**src/rtl/pc_gen_pkg.sv**
```systemverilog
// Shared types and helpers for the fetch program-counter generator.
package pc_gen_pkg;

  typedef enum logic [1:0] {
    ST_RST    = 2'd0,
    ST_FETCH  = 2'd1,
    ST_BUBBLE = 2'd2
  } state_e;

  typedef enum logic [2:0] {
    SRC_RST   = 3'd0,
    SRC_FLUSH = 3'd1,
    SRC_BR    = 3'd2,
    SRC_RAS   = 3'd3,
    SRC_SEQ   = 3'd4,
    SRC_HOLD  = 3'd5
  } src_e;

  // INC is a power of two, so ~(INC-1) clears exactly the low log2(INC) bits.
  function automatic logic [63:0] align_mask(input int unsigned inc);
    logic [63:0] mask_v;
    mask_v = ~(64'(inc) - 64'd1);
    return mask_v;
  endfunction

endpackage

```
**src/rtl/pc_gen_if.sv**
```systemverilog
// Fetch-request channel between the PC generator and instruction memory.
interface pc_gen_if #(
  parameter int PC_W = 32
);
  logic [PC_W-1:0] pc_o;
  logic [PC_W-1:0] pc_plus_o;
  logic            pc_valid_o;
  logic            pc_ready_i;

  modport master (output pc_o, output pc_plus_o, output pc_valid_o, input pc_ready_i);
  modport slave  (input pc_o, input pc_plus_o, input pc_valid_o, output pc_ready_i);
endinterface

```
**src/rtl/pc_ras.sv**
```systemverilog
// Circular return-address stack; when full, a push overwrites the oldest entry.
module pc_ras #(
  parameter int PC_W  = 32,
  parameter int DEPTH = 4
) (
  input  logic            clk_i,
  input  logic            rst_i,
  input  logic            push_i,
  input  logic            pop_i,
  input  logic [PC_W-1:0] data_i,
  output logic [PC_W-1:0] top_o,
  output logic            empty_o,
  output logic            full_o
);
  localparam int PTR_W = $clog2(DEPTH);
  localparam int CNT_W = PTR_W + 1;

  logic [PC_W-1:0]  mem_r [DEPTH];
  logic [PTR_W-1:0] top_r;
  logic [CNT_W-1:0] cnt_r;
  logic [PTR_W-1:0] top_inc_s;
  logic [PTR_W-1:0] top_dec_s;

  assign top_inc_s = top_r + PTR_W'(1);
  assign top_dec_s = top_r - PTR_W'(1);
  assign top_o     = mem_r[top_r];
  assign empty_o   = (cnt_r == CNT_W'(0));
  assign full_o    = (cnt_r == CNT_W'(DEPTH));

  // Stack storage, top pointer and occupancy; push+pop together replaces the top.
  always_ff @(posedge clk_i) begin
    if (rst_i) begin
      top_r <= PTR_W'(0);
      cnt_r <= CNT_W'(0);
      for (int i = 0; i < DEPTH; i++) begin
        mem_r[i] <= {PC_W{1'b0}};
      end
    end else if (push_i && pop_i) begin
      mem_r[top_r] <= data_i;
    end else if (push_i) begin
      mem_r[top_inc_s] <= data_i;
      top_r            <= top_inc_s;
      if (!full_o) begin
        cnt_r <= cnt_r + CNT_W'(1);
      end
    end else if (pop_i) begin
      top_r <= top_dec_s;
      cnt_r <= cnt_r - CNT_W'(1);
    end
  end

endmodule

```
**src/rtl/pc_gen.sv**
```systemverilog
// Fetch PC generator: prioritised redirect mux, fetch FSM and RAS return prediction.
module pc_gen
  import pc_gen_pkg::*;
#(
  parameter int              PC_W      = 32,
  parameter logic [PC_W-1:0] RESET_PC  = {PC_W{1'b0}},
  parameter int              INC       = 4,
  parameter int              RAS_DEPTH = 4
) (
  input  logic            clk_i,
  input  logic            rst_i,
  input  logic            stall_i,
  input  logic            flush_i,
  input  logic [PC_W-1:0] flush_pc_i,
  input  logic            br_taken_i,
  input  logic [PC_W-1:0] br_target_i,
  input  logic            call_i,
  input  logic            ret_i,
  pc_gen_if.master        fetch,
  output logic            ras_empty_o,
  output logic            ras_full_o
);
  localparam logic [63:0]     MASK_FULL  = align_mask(INC);
  localparam logic [PC_W-1:0] ALIGN_MASK = MASK_FULL[PC_W-1:0];

  state_e          state_r;
  state_e          state_nxt_s;
  src_e            src_s;
  logic [PC_W-1:0] pc_r;
  logic [PC_W-1:0] pc_nxt_s;
  logic [PC_W-1:0] pc_plus_s;
  logic [PC_W-1:0] ras_top_s;
  logic            fire_s;
  logic            ras_op_s;
  logic            push_s;
  logic            pop_s;

  assign pc_plus_s        = pc_r + PC_W'(INC);
  assign fetch.pc_o       = pc_r;
  assign fetch.pc_plus_o  = pc_plus_s;
  assign fetch.pc_valid_o = (state_r == ST_FETCH);

  // Handshake, next-PC source selection, PC mux and FSM next state.
  always_comb begin
    fire_s      = 1'b0;
    src_s       = SRC_HOLD;
    pc_nxt_s    = pc_r;
    state_nxt_s = state_r;

    fire_s = fetch.pc_valid_o & fetch.pc_ready_i & ~stall_i;

    if (rst_i) begin
      src_s = SRC_RST;
    end else if (flush_i) begin
      src_s = SRC_FLUSH;
    end else if (br_taken_i) begin
      src_s = SRC_BR;
    end else if (fire_s && ret_i && !ras_empty_o) begin
      src_s = SRC_RAS;
    end else if (fire_s) begin
      src_s = SRC_SEQ;
    end else begin
      src_s = SRC_HOLD;
    end

    case (src_s)
      SRC_RST:   pc_nxt_s = RESET_PC;
      SRC_FLUSH: pc_nxt_s = flush_pc_i & ALIGN_MASK;
      SRC_BR:    pc_nxt_s = br_target_i & ALIGN_MASK;
      SRC_RAS:   pc_nxt_s = ras_top_s;
      SRC_SEQ:   pc_nxt_s = pc_plus_s;
      SRC_HOLD:  pc_nxt_s = pc_r;
      default:   pc_nxt_s = pc_r;
    endcase

    // Any flush costs exactly one invalid cycle; a repeated flush extends it.
    case (state_r)
      ST_RST:    state_nxt_s = flush_i ? ST_BUBBLE : ST_FETCH;
      ST_FETCH:  state_nxt_s = flush_i ? ST_BUBBLE : ST_FETCH;
      ST_BUBBLE: state_nxt_s = flush_i ? ST_BUBBLE : ST_FETCH;
      default:   state_nxt_s = ST_RST;
    endcase
  end

  // PC register and FSM state register.
  always_ff @(posedge clk_i) begin
    if (rst_i) begin
      state_r <= ST_RST;
      pc_r    <= RESET_PC;
    end else begin
      state_r <= state_nxt_s;
      pc_r    <= pc_nxt_s;
    end
  end

  // Redirects and reset suppress RAS updates; a return on an empty stack is dropped.
  assign ras_op_s = fire_s & ~flush_i & ~br_taken_i & ~rst_i;
  assign push_s   = ras_op_s & call_i;
  assign pop_s    = ras_op_s & ret_i & ~ras_empty_o;

  pc_ras #(
    .PC_W  (PC_W),
    .DEPTH (RAS_DEPTH)
  ) u_ras (
    .clk_i   (clk_i),
    .rst_i   (rst_i),
    .push_i  (push_s),
    .pop_i   (pop_s),
    .data_i  (pc_plus_s & ALIGN_MASK),
    .top_o   (ras_top_s),
    .empty_o (ras_empty_o),
    .full_o  (ras_full_o)
  );

endmodule

```
**src/flat_wrapper.sv**
```systemverilog
// flat-port wrapper written by rule: the top's interface ports become plain ports
module pc_gen_flat import pc_gen_pkg::*;
#(
  parameter int              PC_W      = 32,
  parameter logic [PC_W-1:0] RESET_PC  = {PC_W{1'b0}},
  parameter int              INC       = 4,
  parameter int              RAS_DEPTH = 4
)
  (clk_i, rst_i, stall_i, flush_i, flush_pc_i, br_taken_i, br_target_i, call_i, ret_i, ras_empty_o, ras_full_o, fetch_pc_o, fetch_pc_plus_o, fetch_pc_valid_o, fetch_pc_ready_i);
  pc_gen_if #(.PC_W(PC_W)) fetch_i ();
  input  logic clk_i;
  input  logic rst_i;
  input  logic stall_i;
  input  logic flush_i;
  input  logic [PC_W-1:0] flush_pc_i;
  input  logic br_taken_i;
  input  logic [PC_W-1:0] br_target_i;
  input  logic call_i;
  input  logic ret_i;
  output logic ras_empty_o;
  output logic ras_full_o;
  output wire logic [$bits(fetch_i.pc_o)-1:0] fetch_pc_o;
  output wire logic [$bits(fetch_i.pc_plus_o)-1:0] fetch_pc_plus_o;
  output wire logic [$bits(fetch_i.pc_valid_o)-1:0] fetch_pc_valid_o;
  input wire logic [$bits(fetch_i.pc_ready_i)-1:0] fetch_pc_ready_i;
  assign fetch_pc_o = fetch_i.pc_o;
  assign fetch_pc_plus_o = fetch_i.pc_plus_o;
  assign fetch_pc_valid_o = fetch_i.pc_valid_o;
  assign fetch_i.pc_ready_i = fetch_pc_ready_i;
  pc_gen #(.PC_W(PC_W), .RESET_PC(RESET_PC), .INC(INC), .RAS_DEPTH(RAS_DEPTH)) u_core (.clk_i(clk_i), .rst_i(rst_i), .stall_i(stall_i), .flush_i(flush_i), .flush_pc_i(flush_pc_i), .br_taken_i(br_taken_i), .br_target_i(br_target_i), .call_i(call_i), .ret_i(ret_i), .fetch(fetch_i), .ras_empty_o(ras_empty_o), .ras_full_o(ras_full_o));
endmodule
```
**config.mk**
```make
export PLATFORM = ihp-sg13g2
export DESIGN_NAME = pc_gen_flat
export DESIGN_NICKNAME = d
export VERILOG_FILES = /design/src/rtl/pc_gen_pkg.sv /design/src/rtl/pc_gen_if.sv /design/src/rtl/pc_ras.sv /design/src/rtl/pc_gen.sv /design/src/flat_wrapper.sv
export SDC_FILE = /design/constraint.sdc
export NUM_CORES = 1
export LEC_CHECK = 0
export BUFFER_PORTS_ARGS = -buffer_cell sg13g2_buf_2
export CAP_MARGIN = 30
export CORE_ASPECT_RATIO = 1.1
export CORE_MARGIN = 20
export CORE_UTILIZATION = 35
export CTS_CLUSTER_DIAMETER = 100
export CTS_CLUSTER_SIZE = 7
export DETAILED_ROUTE_END_ITERATION = 16
export SYNTH_ARGS = -nofsm -noshare
export SYNTH_HDL_FRONTEND = slang
export SYNTH_HIERARCHICAL = 1
export SYNTH_SLANG_ARGS = --single-unit
```
**constraint.sdc**
```tcl
create_clock -name clk_i -period 4.2 [get_ports clk_i]
set_input_delay 0.42 -clock clk_i [delete_from_list [all_inputs] [get_ports clk_i]]
set_output_delay 0.42 -clock clk_i [all_outputs]
set_load 0.02 [all_outputs]
```
==> results of run 1 <==
## sequential cells by signal, indices dropped and copies added (netlist names), named ones only
name,flops
u_core/fetch.pc_o,32
u_core/u_ras/mem_r,128
u_core/u_ras/top_r,2
u_core/state_r,2
u_core/u_ras/cnt_r,3
## synthesized netlist by cell type, types with 4 or more instances
cell        n
a21o_1      7
a21oi_1    21
a21oi_2    30
a221oi_1   27
a22oi_1    14
and2_1     23
and3_1     10
buf_1      57
buf_16      7
buf_2      27
buf_4      11
buf_8      19
dfrbpq_1  169
inv_1      58
mux2_1      4
mux4_1     32
nand2_1   113
nand2b_1   72
nand3_1    76
nand3b_1    8
nand4_1    84
nor2_1     29
nor2b_1    11
nor3_1     17
nor4_1     13
o21ai_1   114
or2_1       4
xnor2_1    24
xor2_1     10
## cell type report
| cell class | instances | area [um^2] |
|---|---|---|
| Fill cell | 3205 | 30300 |
| Multi-Input combinational cell | 754 | 8400 |
| Sequential cell | 169 | 8280 |
| Timing Repair Buffer | 256 | 2100 |
| Clock buffer | 49 | 1500 |
| Tie cell | 177 | 1280 |
| Inverter | 58 | 316 |
| Clock inverter | 9 | 49.0 |
## kinds of logic after synthesis
| logic type | synth area share |
|---|---|
| AO/OA/AOI/OAI | 0.123 |
| XOR/XNOR | 0.0265 |
| flip-flops | 0.445 |
| buffers and inverters | 0.102 |
| other | 0.00117 |
| AND/OR/NAND/NOR | 0.232 |
| multiplexers | 0.0695 |
## worst max-delay path, stage by stage (launching register included)
cell,delay (ns)
dfrbpq_1,0.27
nand4_1,0.53
nor4_1,0.24
buf_1,0.20
buf_1,0.19
and4_1,0.22
xnor2_1,0.24
buf_2,0.17
## power groups by stage
stage	clock (mW)	sequential [mW]	combinational, mW
after global placement	0	2.24	0.238
after global routing	1.77	2.23	0.267
final	1.69	2.23	0.241
after CTS	1.70	2.22	0.242
after detailed placement	0	2.24	0.241
after floorplan	0	2.25	0.143
## layer usage
metal | track usage | up-vias | routed length [um]
Metal4 | 0.00752 | 14 | 2700
Metal2 | 0.212 | 4425 | 24200
Metal1 | - | 4627 | -
Metal3 | 0.123 | 334 | 19700
Metal5 | 0 | - | 31
## worst paths after layout
| path | start | to | slack, ns |
|---|---|---|---|
| hold reg to reg | u_core/state_r[1]$_SDFF_PP0_ | u_core/state_r[1]$_SDFF_PP0_ | 0.28 |
| setup reg to reg | u_core/u_ras/cnt_r[0]$_SDFFE_PP0P_ | u_core/u_ras/mem_r[1][6]$_SDFFCE_PN0P_ | 1.38 |
| setup / recovery | u_core/fetch.pc_o[4]$_SDFFE_PP0P_ | fetch_pc_plus_o[18] | 1.34 |
| hold / removal | u_core/state_r[1]$_SDFF_PP0_ | u_core/state_r[1]$_SDFF_PP0_ | 0.28 |
==> results.json, run 1 <==
{
  "outcome": "finished, violations left",
  "violations": "fanout limit",
  "die_area_um2": 73200,
  "initial_core_util": 0.356,
  "io_buffers": 134,
  "overflow": 0,
  "ys_seq_area_frac": 0.445,
  "finalMaxSlewViolations": 0,
  "drtAntennaViolNets": 0,
  "antenna_found_initial": 0,
  "clk_pin_slew_worst_paths_ns": 0.03,
  "gp_congestion": 0.523,
  "dpl_cell_area_um2": 20400,
  "cts_tree": "built",
  "first_pass_iters": 5,
  "wire_per_inst_um": 31.7,
  "finalSetupTns_ns": 0,
  "min_path_cells": 1,
  "cts_resized": 0,
  "n_tap_cell": 0,
  "tightest_slew_ns": 1.25,
  "max_clock_freq_mhz": 349,
  "synth_cell_type_count": 37,
  "die_y_um": 282,
  "ios": 139,
  "power.switching_uw": 726,
  "clock_latency_ns": 0.38,
  "power.leakage_nw": 2000,
  "clock_path_buffers": 3,
  "cp-end-kind": "output pin",
  "hold_buffers": 0,
  "yosys.area.top_type": "dfrbpq_1",
  "grt_pass1_wl_um": 69800,
  "grt_max_degree": 17,
  "cts_root_buffer": "buf_8",
  "place_inst": 1414,
  "drt-total-wl_um": 46600,
  "finalCriticalPeriod_ns": 2.86,
  "p_int_mw": 3.43,
  "num_vias": 9400,
  "ir_drop_mv": 4.68,
  "critPathLaunchType": "flip-flop",
  "finalPower_mw": 4.15,
  "drt-initial-drc-count": 721,
  "worst_slack_ns": 1.34,
  "post-dp-hpwl_um": 36500,
  "p_seq_frac": 0.536,
  "syn-cell-area_um2": 18600,
  "cp.arrival_ns": 2.44,
  "nNetsFinal": 1537,
  "combPwrFrac": 0.058,
  "cts_made_buffers": 49,
  "netlist_instances": 1105,
  "die_width_um": 260,
  "hp-class": "flip-flop to flip-flop",
  "yosys.area.top_type_share": 0.445,
  "grtUsageTotal": 0.0831,
  "cap_violations": 0,
  "worstPathRequired_ns": 3.78,
  "drv_fanout": 1,
  "rows": 63,
  "setup_viol": 0,
  "maxSlewHeadroom": 0.502,
  "fin_util": 0.420,
  "drive_above_1_share": 0.147,
  "coreArea_um2": 52200,
  "yosysWarnings": 5,
  "path_max_fanout": 8,
  "switching_share": 0.175,
  "grt_pass1_vias": 9354,
  "timing.final.crit_share": 0.682,
  "via_per_inst": 6.39,
  "power_frac_clock": 0.406,
  "hold_viol": 0,
  "ys_ff_latch": 169,
  "clkSinkCount": 169,
  "synthToLayoutAreaGrowth_pct": 17.9,
  "path_class": "flip-flop to output pin",
  "drc": 0,
  "ys.flop_type": "dfrbpq_1",
  "htreeDepth": 5,
  "rsz0062_at_grt": "no",
  "synth_area_leaders": "dfrbpq_1 (45%), mux4_1 (6.6%), o21ai_1 (5.6%)",
  "cts_setup_buffers": 0,
  "diodes": 0,
  "avgSynthCellArea_um2": 16.8,
  "stdcell_area_um2": 21900,
  "whs_ns": 0.283,
  "final_cell_mix": "dfrbpq_1 (169), tiehi (169), buf_2 (134), buf_1 (122), o21ai_1 (114)",
  "r2r_cells": 10,
  "skew_ns": 0.00797,
  "instances_no_fill": 1472,
  "pre_cts_slack_ns": 1.28,
  "cellPowerDensity_nw_per_um2": 189
}
Power figures use the tool's default switching activity.
==> inputs of run 2 (changes only) <==
- clock period: 4.2 -> 2.3 ns (I/O delays scaled with it)
==> run 2 against run 1 <==
Global-route usage up 0.11 points. The run still ends with fanout limit unresolved. Highest routed layer unchanged. Register-to-register slack got worse by 1.2 ns. Setup slack worse by 1.2 ns. Sequential power is 82% higher. Clock power up 82%. Clock skew increased by 0.0051 ns. Routed wire length rose by 2.0%. Flip-flop and latch count did not move. Sequential share of layout area decreased by 0.75 points. Utilization rose by 0.85 points. Count of clock-buffer cells in the layout is the same. Critical path depth shrank 1.
==> results.json, run 2 (synthesized netlist as in run 1, its figures left out) <==
{
  "outcome": "finished, violations left",
  "violations": "fanout limit",
  "globalRoutemetal2Util": 0.221,
  "path_cells": "buf_1, and3_1, and4_1, and2_1, xor2_1, buf_2",
  "grt_pass1_wl_um": 70400,
  "power.leakage_nw": 1980,
  "n_tap_cell": 0,
  "stdcell_area_um2": 22400,
  "post-dp-hpwl_um": 37700,
  "finalPower_mw": 7.59,
  "max_clock_freq_mhz": 469,
  "first_pass_iters": 4,
  "hold_viol": 0,
  "regToRegStartpoint": "u_core/state_r[1]$_SDFF_PP0_",
  "grtUsageTotal": 0.0842,
  "overflow": 0,
  "fill_cells": 3192,
  "grt_pass1_vias": 9432,
  "critPathLaunchType": "flip-flop",
  "hp-start": "br_target_i[22]",
  "io_buffers": 134,
  "metal3_usage": 0.123,
  "clk_pin_slew_worst_paths_ns": 0.03,
  "htreeDepth": 5,
  "diodes": 0,
  "rrSetupSlack_ns": 0.21,
  "grt_use_metal4": 0.00288,
  "crit_buf_inv": 2,
  "cap_violations": 0,
  "rsz0062_at_grt": "no",
  "final_cell_mix": "dfrbpq_1 (169), tiehi (169), buf_1 (163), buf_2 (145), o21ai_1 (114)",
  "path_max_fanout": 6,
  "ir_drop_mv": 8.39,
  "p_int_mw": 6.26,
  "die_y_um": 282,
  "drt-initial-drc-count": 584,
  "grt_max_degree": 17,
  "cts_made_buffers": 49,
  "skew_ns": 0.0131,
  "power.switching_mw": 1.33,
  "num_vias": 9611,
  "die_area_um2": 73200,
  "timing.final.crit_share": 0.926,
  "cts_root_buffer": "buf_8",
  "largest_reg_flops": 128,
  "clock_path_buffers": 3,
  "synthToLayoutAreaGrowth_pct": 20.3,
  "fin_util": 0.428,
  "cp.arrival_ns": 1.90,
  "pre_cts_slack_ns": 0.166,
  "coreArea_um2": 52200,
  "cts_tree": "built",
  "path_class": "flip-flop to output pin",
  "cp_top_family": "simple AND/OR/NAND/NOR gates",
  "cpPeakStageDelay_ns": 0.27,
  "critPathSlowestCell": "xor2_1",
  "via_per_inst": 6.29,
  "clkSinkCount": 169,
  "finalCriticalPeriod_ns": 2.13,
  "die_width_um": 260,
  "antenna_found_initial": 0,
  "cellPowerDensity_nw_per_um2": 339,
  "finalMaxSlewViolations": 0,
  "drc": 0,
  "drt-total-wl_um": 47600,
  "hp-class": "input port to flip-flop",
  "nNetsFinal": 1592,
  "worstPathRequired_ns": 2.07,
  "tightest_slew_ns": 0.525,
  "drive_above_1_share": 0.151,
  "worst_slack_ns": 0.170,
  "drv_fanout": 1,
  "dpl_cell_area_um2": 20700,
  "p_seq_frac": 0.535,
  "switching_share": 0.175,
  "gp_congestion": 0.522,
  "drtAntennaViolNets": 0,
  "busiest_layer": "Metal2",
  "maxSlewHeadroom": 0.791,
  "max_flop_register": "u_core/u_ras/mem_r",
  "setup_viol": 0,
  "finalSetupTns_ns": 0,
  "crit_start": "u_core/fetch.pc_o[2]$_SDFFE_PP0P_",
  "clock_latency_ns": 0.38,
  "ios": 139,
  "initial_core_util": 0.356,
  "rows": 63,
  "power_frac_clock": 0.405,
  "combPwrFrac": 0.060,
  "wire_per_inst_um": 31.2,
  "cp-end-kind": "output pin"
}
## run 2: worst paths after layout
path                                                                end  cells after the start
worst min-delay path                 u_core/fetch.pc_o[22]$_SDFFE_PP0P_                      3
worst min register to register             u_core/state_r[1]$_SDFF_PP0_                      1
worst max register to register  u_core/u_ras/mem_r[1][11]$_SDFFCE_PN0P_                      8
worst max-delay path                                 fetch_pc_plus_o[9]                      6
## run 2: final cells by class
type                       instances  area [um^2]  area share
timing repair buffer             311         2540       0.114
tie                              177         1280      0.0574
sequential                       169         8280       0.370
inverter                          58          318      0.0142
multi-input combinational        754         8400       0.375
clock buffer                      49         1500      0.0672
clock inverter                     9         49.0     0.00219
## run 2: power groups by stage
stage / clock, mW / sequential (mW) / combinational, mW
CTS: 3.09 / 4.06 / 0.449
floorplan: 0 / 4.10 / 0.261
detailed placement: 0 / 4.10 / 0.445
global placement: 0 / 4.10 / 0.441
finish: 3.08 / 4.06 / 0.453
global route: 3.22 / 4.07 / 0.500
## run 2: metal layers
layer   wire (um)  up-vias
Metal2      25400     4472
Metal3      19700      391
Metal1          -     4745
Metal4       2480        3
Metal5          9        -
## run 2: stage by stage
stage          hold slack (ns)  instances
6_report                0.0829       1527
2_1_floorplan            0.261       1279
5_1_grt                 0.0528       1527
3_3_place_gp             0.275       1451
3_5_place_dp             0.281       1451
4_1_cts                 0.0691       1517
## run 2: worst reg2reg max path, delay by kind of cell, from the launching register on
kind / cells / stage delay [ns]
XOR/XNOR: 1 / 0.20
AO/OA/AOI/OAI: 1 / 0.07
buffers and inverters: 2 / 0.46
flip-flops: 1 / 0.18
AND/OR/NAND/NOR: 4 / 1.06
## run 2: repair_timing
item,CTS,global route
endpoints found under the setup margin,6,13
pin swaps,6,7
gates resized for setup,0,4
setup buffers,8,10
hold buffers,0,0
==> inputs of run 3 (changes only) <==
- CELL_PAD_IN_SITES_DETAIL_PLACEMENT: not set -> 1
- CELL_PAD_IN_SITES_GLOBAL_PLACEMENT: not set -> 1
- CORE_ASPECT_RATIO: 1.1 -> not set
- PLACE_DENSITY_LB_ADDON: not set -> 0.1
==> run 3 against run 2 <==
The run still ends with fanout limit unresolved. Clock skew is 0.0044 ns lower. Cell area rose by 0.53%. Combinational power about the same. First-iteration DRC count shrank 35%. Die area is essentially flat. Via count shrank 4.6%. Count of clock-buffer cells in the layout unchanged. Critical path type unchanged. Critical endpoint is now fetch_pc_plus_o[29]. Largest cell class unchanged.
==> results.json, run 3 (synthesized netlist as in run 1, its figures left out) <==
{
  "outcome": "finished, violations left",
  "violations": "fanout limit",
  "grt_max_degree": 17,
  "cts_tree": "built",
  "worstPathRequired_ns": 2.07,
  "timing.final.crit_share": 0.945,
  "n_tap_cell": 0,
  "setup_viol": 0,
  "drt-initial-drc-count": 382,
  "drive_above_1_share": 0.158,
  "cp-end-kind": "output pin",
  "finalCriticalPeriod_ns": 2.17,
  "grt_pass1_vias": 9908,
  "clk_pin_slew_worst_paths_ns": 0.03,
  "path_max_fanout": 6,
  "tightest_slew_ns": 0.482,
  "path_class": "flip-flop to output pin",
  "rsz0062_at_grt": "no",
  "finalMaxSlewViolations": 0,
  "cp.arrival_ns": 1.94,
  "clock_latency_ns": 0.38,
  "initial_core_util": 0.357,
  "finalPower_mw": 7.63,
  "power.leakage_nw": 1830,
  "overflow": 0,
  "cp_top_family": "simple AND/OR/NAND/NOR gates",
  "first_pass_iters": 4,
  "clkSinkCount": 169,
  "cpPeakStageDelay_ns": 0.29,
  "drtAntennaViolNets": 0,
  "ir_drop_mv": 10.7,
  "crit_cells": 6,
  "pre_cts_slack_ns": 0.200,
  "hold_viol": 0,
  "crit_buf_inv": 2,
  "rows": 60,
  "wire_per_inst_um": 33.6,
  "synthToLayoutAreaGrowth_pct": 20.9,
  "critPathSlowestCell": "or4_1",
  "drc": 0,
  "max_clock_freq_mhz": 460,
  "hold_buffers": 0,
  "diodes": 0,
  "gp_congestion": 0.514,
  "drt-total-wl_um": 51400,
  "skew_ns": 0.00867,
  "ios": 139,
  "cts_root_buffer": "buf_8",
  "fin_util": 0.431,
  "hp-class": "input port to flip-flop",
  "via_per_inst": 5.99,
  "htreeDepth": 5,
  "nNetsFinal": 1595,
  "cellPowerDensity_nw_per_um2": 339,
  "critPathLaunchType": "flip-flop",
  "die_y_um": 271,
  "min_path_cells": 3,
  "largest_reg_flops": 128,
  "path_cells": "nand4_1, buf_1, or2_1, or4_1, xnor2_1, buf_2",
  "grt_pass1_wl_um": 75800,
  "cap_violations": 0,
  "coreArea_um2": 52100,
  "die_area_um2": 73200,
  "r2r_cells": 10,
  "cts_made_buffers": 49,
  "max_flop_register": "u_core/u_ras/mem_r",
  "die_width_um": 271,
  "maxSlewHeadroom": 0.808,
  "worst_slack_ns": 0.127,
  "grtUsageTotal": 0.0919,
  "finalSetupTns_ns": 0,
  "drv_fanout": 1,
  "final_cell_mix": "dfrbpq_1 (169), tiehi (169), buf_1 (156), buf_2 (149), o21ai_1 (114)",
  "io_buffers": 134,
  "post-dp-hpwl_um": 40100,
  "clock_path_buffers": 3,
  "num_vias": 9165,
  "antenna_found_initial": 0
}
-- run 3: cell count changes in the layout (fill, tap and decap cells not counted) --
| cell | change |
|---|---|
| buf_1 | -7 |
| buf_4 | +1 |
| buf_2 | +4 |
| buf_8 | +5 |
-- run 3: path summary, 6_finish.rpt --
| path | to | startpoint | slack [ns] |
|---|---|---|---|
| max | fetch_pc_plus_o[29] | u_core/fetch.pc_o[4]$_SDFFE_PP0P_ | 0.13 |
| min | u_core/fetch.pc_o[23]$_SDFFE_PP0P_ | br_target_i[23] | 0.07 |
| max reg2reg | u_core/u_ras/mem_r[1][9]$_SDFFCE_PN0P_ | u_core/u_ras/cnt_r[0]$_SDFFE_PP0P_ | 0.23 |
| min reg2reg | u_core/u_ras/mem_r[2][3]$_SDFFCE_PN0P_ | u_core/u_ras/mem_r[2][3]$_SDFFCE_PN0P_ | 0.30 |
-- run 3: worst min-delay path, stage by stage --
cell and delay [ns]:
buf_2 0.05, a22oi_1 0.05, nand4_1 0.05
-- run 3: layout make-up --
type | count | area [um^2]
Tie cell | 177 | 1280
Clock inverter | 9 | 49.0
Inverter | 58 | 318
Clock buffer | 49 | 1500
Fill cell | 3688 | 29700
Timing Repair Buffer | 314 | 2660
Sequential cell | 169 | 8280
Multi-Input combinational cell | 754 | 8400
-- run 3: routing by layer --
metal | GRT usage | vias up | part of all wire | wire [um]
Metal4 | 0 | 2 | 0.016 | 848
Metal1 | - | 4737 | - | -
Metal5 | 0 | - | 0.00012 | 6
Metal2 | 0.226 | 4294 | 0.53 | 27400
Metal3 | 0.149 | 132 | 0.45 | 23200
-- run 3: repair_timing --
item	CTS	global route
pin swaps	8	6
setup endpoints to repair	10	11
gates resized for setup	0	3
setup buffers	11	13
endpoints found under the hold margin	0	0
-- run 3: power breakdown --
group / total, mW / switching, mW / internal, mW
clock network: 3.11 / 1.03 / 2.08
logic: 0.454 / 0.289 / 0.165
registers: 4.06 / 0.0394 / 4.02
total: 7.63 / 1.36 / 6.27
-- run 3: per-stage QoR --
step | hold slack [ns] | instances | cell area, um^2
floorplan | 0.261 | 1279 | 19900
global placement | 0.275 | 1448 | 20700
detailed placement | 0.284 | 1448 | 20700
CTS | 0.0230 | 1517 | 22400
global route | 0.0624 | 1530 | 22500
finish | 0.0711 | 1530 | 22500
